**config.mk**
```make
export PLATFORM = asap7
export DESIGN_NAME = handshake_sync_rx_flat
export DESIGN_NICKNAME = d
export VERILOG_FILES = /design/src/rtl/handshake_sync_rx_pkg.sv /design/src/rtl/handshake_sync_rx_if.sv /design/src/rtl/handshake_sync_rx_sync_chain.sv /design/src/rtl/handshake_sync_rx.sv /design/src/flat_wrapper.sv
export SDC_FILE = /design/constraint.sdc
export NUM_CORES = 1
export LEC_CHECK = 0
export ABC_AREA = 0
export BUFFER_PORTS_ARGS = -buffer_cell BUFx2_ASAP7_75t_R
export CAP_MARGIN = 20
export CORE_MARGIN = 1.2
export CORE_UTILIZATION = 55
export CORNER = BC
export CTS_BUF_LIST = BUFx2_ASAP7_75t_R
export CTS_CLUSTER_DIAMETER = 40
export DETAILED_ROUTE_END_ITERATION = 8
export PLACE_DENSITY = 0.78
export RECOVER_POWER = 25
export REMOVE_ABC_BUFFERS = 1
export SKIP_LAST_GASP = 1
export SLEW_MARGIN = 20
export SYNTH_ARGS = -nofsm -noshare
export SYNTH_HDL_FRONTEND = slang
export SYNTH_SLANG_ARGS = --single-unit
```
**constraint.sdc**
```tcl
# times in ps, capacitances in fF
create_clock -name clk_slow -period 290 [get_ports clk_slow]
set_input_delay 58 -clock clk_slow [delete_from_list [all_inputs] [get_ports clk_slow]]
set_output_delay 58 -clock clk_slow [all_outputs]
set_load 1 [all_outputs]
```
**src/rtl/handshake_sync_rx_pkg.sv**
```systemverilog
// Shared definitions for the toggle-handshake receiver: FSM encoding and
// the legal synchronizer depth range.
package handshake_sync_pkg;

  typedef enum logic {
    ST_IDLE    = 1'b0,
    ST_PENDING = 1'b1
  } rx_state_e;

  localparam int SYNC_STAGES_MIN = 2;
  localparam int SYNC_STAGES_MAX = 4;

  function automatic bit sync_depth_ok(input int depth);
    return (depth >= SYNC_STAGES_MIN) && (depth <= SYNC_STAGES_MAX);
  endfunction

endpackage

```
**src/rtl/handshake_sync_rx_if.sv**
```systemverilog
// Bundle of request/accept/status signals between the local consumer side
// and the handshake receiver.
interface handshake_sync_rx_if #(
  parameter int CNT_W = 8
);
  logic             req_toggle;
  logic             ready_in;
  logic             clr_overrun;
  logic             pulse_out;
  logic             busy;
  logic             ack_toggle;
  logic [CNT_W-1:0] event_cnt;
  logic             overrun;

  modport master (
    output req_toggle, ready_in, clr_overrun,
    input  pulse_out, busy, ack_toggle, event_cnt, overrun
  );

  modport slave (
    input  req_toggle, ready_in, clr_overrun,
    output pulse_out, busy, ack_toggle, event_cnt, overrun
  );
endinterface

```
**src/rtl/handshake_sync_rx_sync_chain.sv**
```systemverilog
// Multi-flop level synchronizer with async active-low reset; also usable on
// the transmit side to bring ack_toggle back.
module sync_chain #(
  parameter int STAGES = 2
) (
  input  logic clk,
  input  logic rst_n,
  input  logic d_i,
  output logic q_o
);
  logic [STAGES-1:0] sync_q;
  logic [STAGES-1:0] sync_d;

  assign sync_d = {sync_q[STAGES-2:0], d_i};

  always_ff @(posedge clk or negedge rst_n) begin
    if (!rst_n) begin
      sync_q <= '0;
    end else begin
      sync_q <= sync_d;
    end
  end

  assign q_o = sync_q[STAGES-1];
endmodule

```
**src/rtl/handshake_sync_rx.sv**
```systemverilog
// Receive side of a toggle handshake: synchronizes req_toggle, emits one
// strobe per request, tracks pending/accept, counts accepts, flags drops.
module handshake_sync_rx
  import handshake_sync_pkg::*;
#(
  parameter int SYNC_STAGES = 2,
  parameter int CNT_W       = 8
) (
  input logic                clk_slow,
  input logic                rst_n,
  handshake_sync_rx_if.slave bus
);

  if (!sync_depth_ok(SYNC_STAGES)) begin : g_bad_depth
    $error("handshake_sync_rx: SYNC_STAGES out of range");
  end

  logic             req_sync;
  logic             prev_q;
  logic             event_w;
  rx_state_e        state_q;
  logic             pulse_q;
  logic             busy_q;
  logic             ack_q;
  logic [CNT_W-1:0] cnt_q;
  logic [CNT_W-1:0] cnt_d;
  logic             ovr_q;
  logic             ovr_set_w;
  logic             ovr_d;

  sync_chain #(
    .STAGES (SYNC_STAGES)
  ) u_sync (
    .clk   (clk_slow),
    .rst_n (rst_n),
    .d_i   (bus.req_toggle),
    .q_o   (req_sync)
  );

  assign event_w = req_sync ^ prev_q;
  assign cnt_d   = cnt_q + {{(CNT_W-1){1'b0}}, 1'b1};

  // A request arriving while one is still outstanding and not being accepted
  // this cycle is lost; setting beats a simultaneous clear.
  assign ovr_set_w = (state_q == ST_PENDING) && event_w && !bus.ready_in;
  assign ovr_d     = ovr_set_w ? 1'b1 : (bus.clr_overrun ? 1'b0 : ovr_q);

  always_ff @(posedge clk_slow or negedge rst_n) begin
    if (!rst_n) begin
      prev_q  <= 1'b0;
      state_q <= ST_IDLE;
      pulse_q <= 1'b0;
      busy_q  <= 1'b0;
      ack_q   <= 1'b0;
      cnt_q   <= '0;
      ovr_q   <= 1'b0;
    end else begin
      prev_q  <= req_sync;
      pulse_q <= 1'b0;
      ovr_q   <= ovr_d;
      case (state_q)
        ST_IDLE: begin
          if (event_w) begin
            state_q <= ST_PENDING;
            busy_q  <= 1'b1;
            pulse_q <= 1'b1;
          end
        end
        ST_PENDING: begin
          if (bus.ready_in) begin
            ack_q <= ~ack_q;
            cnt_q <= cnt_d;
            if (event_w) begin
              pulse_q <= 1'b1;
            end else begin
              state_q <= ST_IDLE;
              busy_q  <= 1'b0;
            end
          end
        end
        default: begin
          state_q <= ST_IDLE;
          busy_q  <= 1'b0;
        end
      endcase
    end
  end

  assign bus.pulse_out  = pulse_q;
  assign bus.busy       = busy_q;
  assign bus.ack_toggle = ack_q;
  assign bus.event_cnt  = cnt_q;
  assign bus.overrun    = ovr_q;

endmodule

```
**src/flat_wrapper.sv**
```systemverilog
// flat-port wrapper written by rule: the top's interface ports become plain ports
module handshake_sync_rx_flat import handshake_sync_pkg::*;
#(
  parameter int SYNC_STAGES = 2,
  parameter int CNT_W       = 8
)
  (clk_slow, rst_n, bus_req_toggle, bus_ready_in, bus_clr_overrun, bus_pulse_out, bus_busy, bus_ack_toggle, bus_event_cnt, bus_overrun);
  handshake_sync_rx_if #(.CNT_W(CNT_W)) bus_i ();
  input logic clk_slow;
  input logic rst_n;
  input wire logic [$bits(bus_i.req_toggle)-1:0] bus_req_toggle;
  input wire logic [$bits(bus_i.ready_in)-1:0] bus_ready_in;
  input wire logic [$bits(bus_i.clr_overrun)-1:0] bus_clr_overrun;
  output wire logic [$bits(bus_i.pulse_out)-1:0] bus_pulse_out;
  output wire logic [$bits(bus_i.busy)-1:0] bus_busy;
  output wire logic [$bits(bus_i.ack_toggle)-1:0] bus_ack_toggle;
  output wire logic [$bits(bus_i.event_cnt)-1:0] bus_event_cnt;
  output wire logic [$bits(bus_i.overrun)-1:0] bus_overrun;
  assign bus_i.req_toggle = bus_req_toggle;
  assign bus_i.ready_in = bus_ready_in;
  assign bus_i.clr_overrun = bus_clr_overrun;
  assign bus_pulse_out = bus_i.pulse_out;
  assign bus_busy = bus_i.busy;
  assign bus_ack_toggle = bus_i.ack_toggle;
  assign bus_event_cnt = bus_i.event_cnt;
  assign bus_overrun = bus_i.overrun;
  handshake_sync_rx #(.SYNC_STAGES(SYNC_STAGES), .CNT_W(CNT_W)) u_core (.clk_slow(clk_slow), .rst_n(rst_n), .bus(bus_i));
endmodule
```
==> results_dict.tcl, run 1 <==
set metrics [dict create \
    n_antenna_cell 0 \
    comb_power_share_pct 41.0 \
    timing.setup.tns_ps 0 \
    p_switching_w 0.0000986 \
    via_per_inst 4.72 \
    slew_violations 0 \
    vias 581 \
    grt_max_degree 17 \
    final_nets 99 \
    p_sw_share_pct 32.1 \
    end_kind "primary output" \
    final_cell_area_sq_um 12.7 \
    synth.largest_area_cell "DFFASRHQNx1" \
    fin_ws_ps 112 \
    arrival_ps 120 \
    p_seq_share_pct 45.6 \
    grt-ovfl-total 0 \
    synthTopCellsByArea "DFFASRHQNx1 (62%), XNOR2x2 (9.9%), INVx1 (7.6%)" \
    placed_area_sq_um 12.5 \
    maxCapViolations 0 \
    worstPathRequired_ps 232 \
    clock_latency_ps 32 \
    startpoint_type "flip-flop" \
    cts_hold_buf 0 \
    use_m4_pct 1.86 \
    tightest_slew_ps 48.3 \
    place.gp.congestion 0.513 \
    io_pins 17 \
    p_int_w 0.000209 \
    cts_resized 0 \
    cts_tree "done" \
    cp_max_fo 4 \
    cts_made_buffers 3 \
    use_m3_pct 9.68 \
    yosysSeqAreaShare_pct 62.1 \
    die_w_um 6.61 \
    drtAntennaViolNets 0 \
    die_y_um 6.61 \
    nFillCells 95 \
    place_ws_ps 106 \
    powerDensity_nw_per_um2 24100 \
    post_synth.cell_area_avg_sq_um 0.168 \
    cts_max_path_buffers 2 \
    critPathKind "flip-flop to primary output" \
    dp_cells 119 \
    hpwl_um 121 \
    final_cells 123 \
    drt-initial-drc-count 11 \
    rsz0062_at_grt "no" \
    h-tree-depth 1 \
    maxSlewHeadroom_pct 84.9 \
    grtUsageTotal_pct 4.69 \
    synth-seq-cells 16 \
    fin_crit_sh_pct 61.4 \
    wl_um 140 \
    firstDrtPassIters 3 \
    finalSetupViolCount 0 \
    hp-class "input pin to flip-flop" \
    area_delta_synth_final_pct 30.4 \
    ys_warn_count 1 \
    start_util_pct 58.0 \
    rows 15 \
    dieArea_sq_um 43.7 \
    ys_types 16 \
    timing.fmax_mhz 5620 \
    grt_pass1_vias 590 \
    grt_pass1_wl_um 252 \
    skew_ps 2.40 \
    routedWlPerCell_um 1.14 \
    yosys.area.top_type_share_pct 62.1 \
    use_m2_pct 8.91 \
    p_leak_nw 5.41 \
    drive_above_1_share_pct 35.5 \
    postCtsSetupRepairBufs 0 \
    clk_pin_slew_ps 20 \
    synth_area_sq_um 9.77 \
    core_sq_um 16.8 \
    vdd_drop_max_v 0.00652 \
    port_buffers 16 \
    power_w 0.000307 \
    drc 0 \
    post-route-min-period_ps 178 \
    status "finished, final reports clean" \
    pwr-share-clk_pct 13.4 \
    syn_inst 58 \
    cts_sinks 16 \
    hold_viol 0 \
    grt.busiest_layer "M3" \
    clockRootBuffer "BUFx2" \
]
[cells in the mapped netlist (all sizes together)]
| cell | instances |
|---|---|
| INV | 17 |
| AO32 | 1 |
| OR5 | 1 |
| AND2 | 1 |
| AO21 | 2 |
| XOR2 | 1 |
| XNOR2 | 8 |
| NAND2 | 1 |
| OA21 | 2 |
| OR3 | 2 |
| TIEHI | 1 |
| DFFASRHQN | 16 |
| OR2 | 3 |
| OAI21 | 1 |
| OR4 | 1 |
[area by class of cell]
class	instances	area, sq um	area share [%]
Timing Repair Buffer	16	1.17	9.15
Sequential cell	16	6.07	47.6
Tie cell	16	0.700	5.49
Clock buffer	3	0.219	1.72
Multi-Input combinational cell	24	2.92	22.9
Tap cell	30	0.875	6.86
Inverter	17	0.744	5.84
Clock inverter	1	0.0583	0.458
[per-stage QoR]
step / utilization, % / hold slack, ps
after CTS: 75.7 / 22.7
final: 75.7 / 23.1
after detailed placement: 74.0 / 31.5
after floorplan: - / 30.8
after global placement: 74.0 / 31.4
after global routing: 75.7 / 21.3
[final timing paths]
| path | from | slack (ps) | cells past startpoint | end |
|---|---|---|---|---|
| worst max-delay path | u_core.bus.event_cnt[4]$_DFFE_PN0P_ | 112 | 2 | bus_event_cnt[4] |
| min in group asynchronous | rst_n | 28 | 1 | u_core.bus.ack_toggle$_DFFE_PN0P_ |
| worst max register to register | u_core.bus.event_cnt[1]$_DFFE_PN0P_ | 124 | 4 | u_core.bus.event_cnt[7]$_DFFE_PN0P_ |
| max in group asynchronous | rst_n | 250 | 1 | u_core.bus.event_cnt[1]$_DFFE_PN0P_ |
| worst min-delay path | bus_req_toggle | 23 | 1 | u_core.u_sync.sync_q[0]$_DFF_PN0_ |
| worst min register to register | u_core.u_sync.sync_q[0]$_DFF_PN0_ | 29 | 1 | u_core.u_sync.sync_q[1]$_DFF_PN0_ |
[power by group through the flow]
stage                     clock network [W]  logic [W]  registers, W
after detailed placement                  0   0.000127      0.000142
after CTS                         0.0000416   0.000128      0.000140
after global routing              0.0000444   0.000134      0.000142
after floorplan                           0  0.0000877      0.000140
after global placement                    0   0.000125      0.000142
final                             0.0000410   0.000126      0.000140
[critical path, cell delays in order (launching register included)]
cell and delay [ps]:
DFFASRHQNx1 54, INVx1 17, BUFx2 17
[cells in the final DEF, fill, tap and decap left out, types with 2 or more instances in the layout]
master	netlist	final
OR2x2	3	3
OR3x1	2	2
TIEHIx1	1	16
INVx1	17	17
DFFASRHQNx1	16	16
AO21x1	2	2
OA21x2	2	2
XNOR2x2	6	6
XNOR2x1	2	2
BUFx2	0	19
[cells by family after synthesis]
logic type      count (synthesis)  synth area share [%]
xor+xnor                        9                  15.1
buf+inv                        17                  7.61
flops                          16                  62.1
simple gates                    9                  8.51
compound gates                  6                  6.27
other cells                     1                 0.448
[per-layer routing]
layer	wire length [um]	vias to the layer above
M3	69	35
M1	-	221
M6	0	0
M5	10	0
M2	45	313
M4	15	12
M7	0	-
[flip-flops by register name (all words and copies together) (netlist names)]
signal,count
u_core.bus.overrun,1
u_core.state_q,1
u_core.u_sync.sync_q,2
u_core.bus.ack_toggle,1
u_core.prev_q,1
u_core.bus.busy,1
u_core.bus.event_cnt,8
u_core.bus.pulse_out,1
(Power assumes the default switching activity.)
==> inputs of run 2 (changes only) <==
--- a/config.mk
+++ b/config.mk
@@ -9,12 +9,12 @@
 export BUFFER_PORTS_ARGS = -buffer_cell BUFx2_ASAP7_75t_R
 export CAP_MARGIN = 20
 export CORE_MARGIN = 1.2
-export CORE_UTILIZATION = 55
+export CORE_UTILIZATION = 49
 export CORNER = BC
 export CTS_BUF_LIST = BUFx2_ASAP7_75t_R
 export CTS_CLUSTER_DIAMETER = 40
 export DETAILED_ROUTE_END_ITERATION = 8
-export PLACE_DENSITY = 0.78
+export PLACE_DENSITY = 0.73
 export RECOVER_POWER = 25
 export REMOVE_ABC_BUFFERS = 1
 export SKIP_LAST_GASP = 1
==> constraint.sdc (replaced) <==
# times in ps, capacitances in fF
create_clock -name clk_slow -period 158 [get_ports clk_slow]
set_input_delay 31.6 -clock clk_slow [delete_from_list [all_inputs] [get_ports clk_slow]]
set_output_delay 31.6 -clock clk_slow [all_outputs]
set_load 1 [all_outputs]
==> run 2 against run 1 <==
Cell count increased by 3.3%. Highest routed layer unchanged. Power increased by 87%. Sequential cell count unchanged. Sequential power increased by 82%. Clock skew increased by 0.14 ps. Largest cell class unchanged. Worst setup slack got worse by 110 ps. Design area increased by 2.6%.
==> results_dict.tcl, run 2 (synthesis results as in run 1) <==
set metrics [dict create \
    status "finished, final reports clean" \
    finalSetupViolCount 0 \
    holdWs_ps 1.64 \
    vdd_drop_max_v 0.0124 \
    powerDensity_nw_per_um2 43800 \
    drive_above_1_share_pct 38.1 \
    cp_max_fo 3 \
    drtAntennaViolNets 0 \
    arrival_ps 173 \
    io_pins 17 \
    cts_resized 0 \
    area_delta_synth_final_pct 33.9 \
    die_y_um 6.86 \
    place.gp.congestion 0.457 \
    routedWlPerCell_um 1.16 \
    die_w_um 6.86 \
    post-route-min-period_ps 154 \
    cts_tree "done" \
    grt_pass1_vias 606 \
    via_per_inst 4.61 \
    start_util_pct 55.1 \
    reg2reg_depth 4 \
    cts_made_buffers 3 \
    maxSlewHeadroom_pct 84.4 \
    reg2reg_slack_ps 4 \
    fin_util_pct 73.8 \
    grt_pass1_wl_um 255 \
    critPathKind "flip-flop to flip-flop" \
    port_buffers 16 \
    cts_sinks 16 \
    timing.fmax_mhz 6500 \
    clockRootBuffer "BUFx2" \
    grtUsageTotal_pct 4.20 \
    n_antenna_cell 0 \
    rsz0062_at_grt "no" \
    h-tree-depth 1 \
    fin_crit_sh_pct 97.4 \
    vias 586 \
    largest_reg_flops 8 \
    firstDrtPassIters 3 \
    drt-initial-drc-count 20 \
    final_nets 103 \
    maxCapViolations 0 \
    clk_pin_slew_ps 21 \
    worstPathRequired_ps 177 \
    core_sq_um 17.7 \
    dieArea_sq_um 47.1 \
    hp-class "input pin to async pin" \
    reg2reg_from "u_core.bus.event_cnt[1]$_DFFE_PN0P_" \
    r2r-end "u_core.bus.event_cnt[7]$_DFFE_PN0P_" \
    end_kind "flip-flop" \
    postCtsSetupRepairBufs 0 \
    cts_max_path_buffers 2 \
    slew_violations 0 \
    layout_commonest_cell "BUFx2" \
    hold_viol 0 \
    grt_max_degree 17 \
    grt-ovfl-total 0 \
    drc 0 \
    p_leak_nw 5.73 \
    most-common-layout-cells "BUFx2 (20), INVx1 (17), DFFASRHQNx1 (16), TIEHIx1 (16), XNOR2x2 (6)" \
    startpoint_type "flip-flop" \
    rows 15 \
    wl_um 147 \
    skew_ps 2.54 \
    clock_latency_ps 32 \
    hpwl_um 115 \
    tightest_slew_ps 49.9 \
]
## run 2: cell count changes in the layout (fill, tap and decap cells not counted)
cell | before | now
BUFx3 | 0 | 3
BUFx2 | 19 | 20
## run 2: power breakdown
| part | switching, W | internal, W | leakage (nW) |
|---|---|---|---|
| logic | 0.0000977 | 0.000143 | 3.67 |
| registers | 0.0000357 | 0.000220 | 1.90 |
| clock network | 0.0000488 | 0.0000279 | 0.163 |
| total | 0.000182 | 0.000391 | 5.73 |
## run 2: repair_timing
item	CTS	global route
hold endpoints to repair	1	0
endpoints found under the setup margin	2	0
hold buffers	1	0
## run 2: area by class of cell
cell class,count,area (sq um)
Clock buffer,3,0.219
Fill cell,102,4.64
Sequential cell,16,6.07
Tie cell,16,0.700
Timing Repair Buffer,20,1.50
Clock inverter,1,0.0583
Inverter,17,0.744
Multi-Input combinational cell,24,2.92
Tap cell,30,0.875
## run 2: worst max-delay path by stage
| stage | start | to | slack (ps) | depth (start not counted) |
|---|---|---|---|---|
| floorplan | u_core.bus.event_cnt[1]$_DFFE_PN0P_ | u_core.bus.event_cnt[7]$_DFFE_PN0P_ | -1 | 4 |
| global placement | u_core.bus.event_cnt[2]$_DFFE_PN0P_ | u_core.bus.event_cnt[7]$_DFFE_PN0P_ | 5 | 4 |
| detailed placement | u_core.bus.event_cnt[1]$_DFFE_PN0P_ | u_core.bus.event_cnt[7]$_DFFE_PN0P_ | 3 | 4 |
| CTS | u_core.bus.event_cnt[1]$_DFFE_PN0P_ | u_core.bus.event_cnt[7]$_DFFE_PN0P_ | 5 | 4 |
| global route | u_core.bus.event_cnt[1]$_DFFE_PN0P_ | u_core.bus.event_cnt[7]$_DFFE_PN0P_ | 0.5 | 4 |
| finish | u_core.bus.event_cnt[1]$_DFFE_PN0P_ | u_core.bus.event_cnt[7]$_DFFE_PN0P_ | 4 | 4 |
## run 2: critical path, stage by stage, from the launching register on
cell,delay (ps)
DFFASRHQNx1,46
OR2x2,21
OR5x1,32
OR4x1,32
XNOR2x1,10
## run 2: stage by stage
stage / setup TNS, ps / instance area, sq um / cells / power, W / setup WS, ps
after global placement: 0 / 12.7 / 122 / 0.000499 / 4.50
final: 0 / 13.1 / 127 / 0.000573 / 4.12
after detailed placement: 0 / 12.7 / 122 / 0.000502 / 3.34
after global routing: 0 / 13.1 / 127 / 0.000597 / 0.489
after CTS: 0 / 13.1 / 127 / 0.000578 / 4.54
after floorplan: -1.15 / 10.4 / 73 / 0.000417 / -1.15
## run 2: metal layers
metal | vias up | part of all wire [%] | wire [um] | global-route usage, %
M1 | 229 | - | - | -
M2 | 326 | 37 | 55 | 8.35
M3 | 21 | 47 | 69 | 7.74
M4 | 10 | 7.5 | 11 | 2.14
M5 | 0 | 6.8 | 10 | 2.55
M6 | 0 | 0 | 0 | 0
M7 | - | 0 | 0 | 0
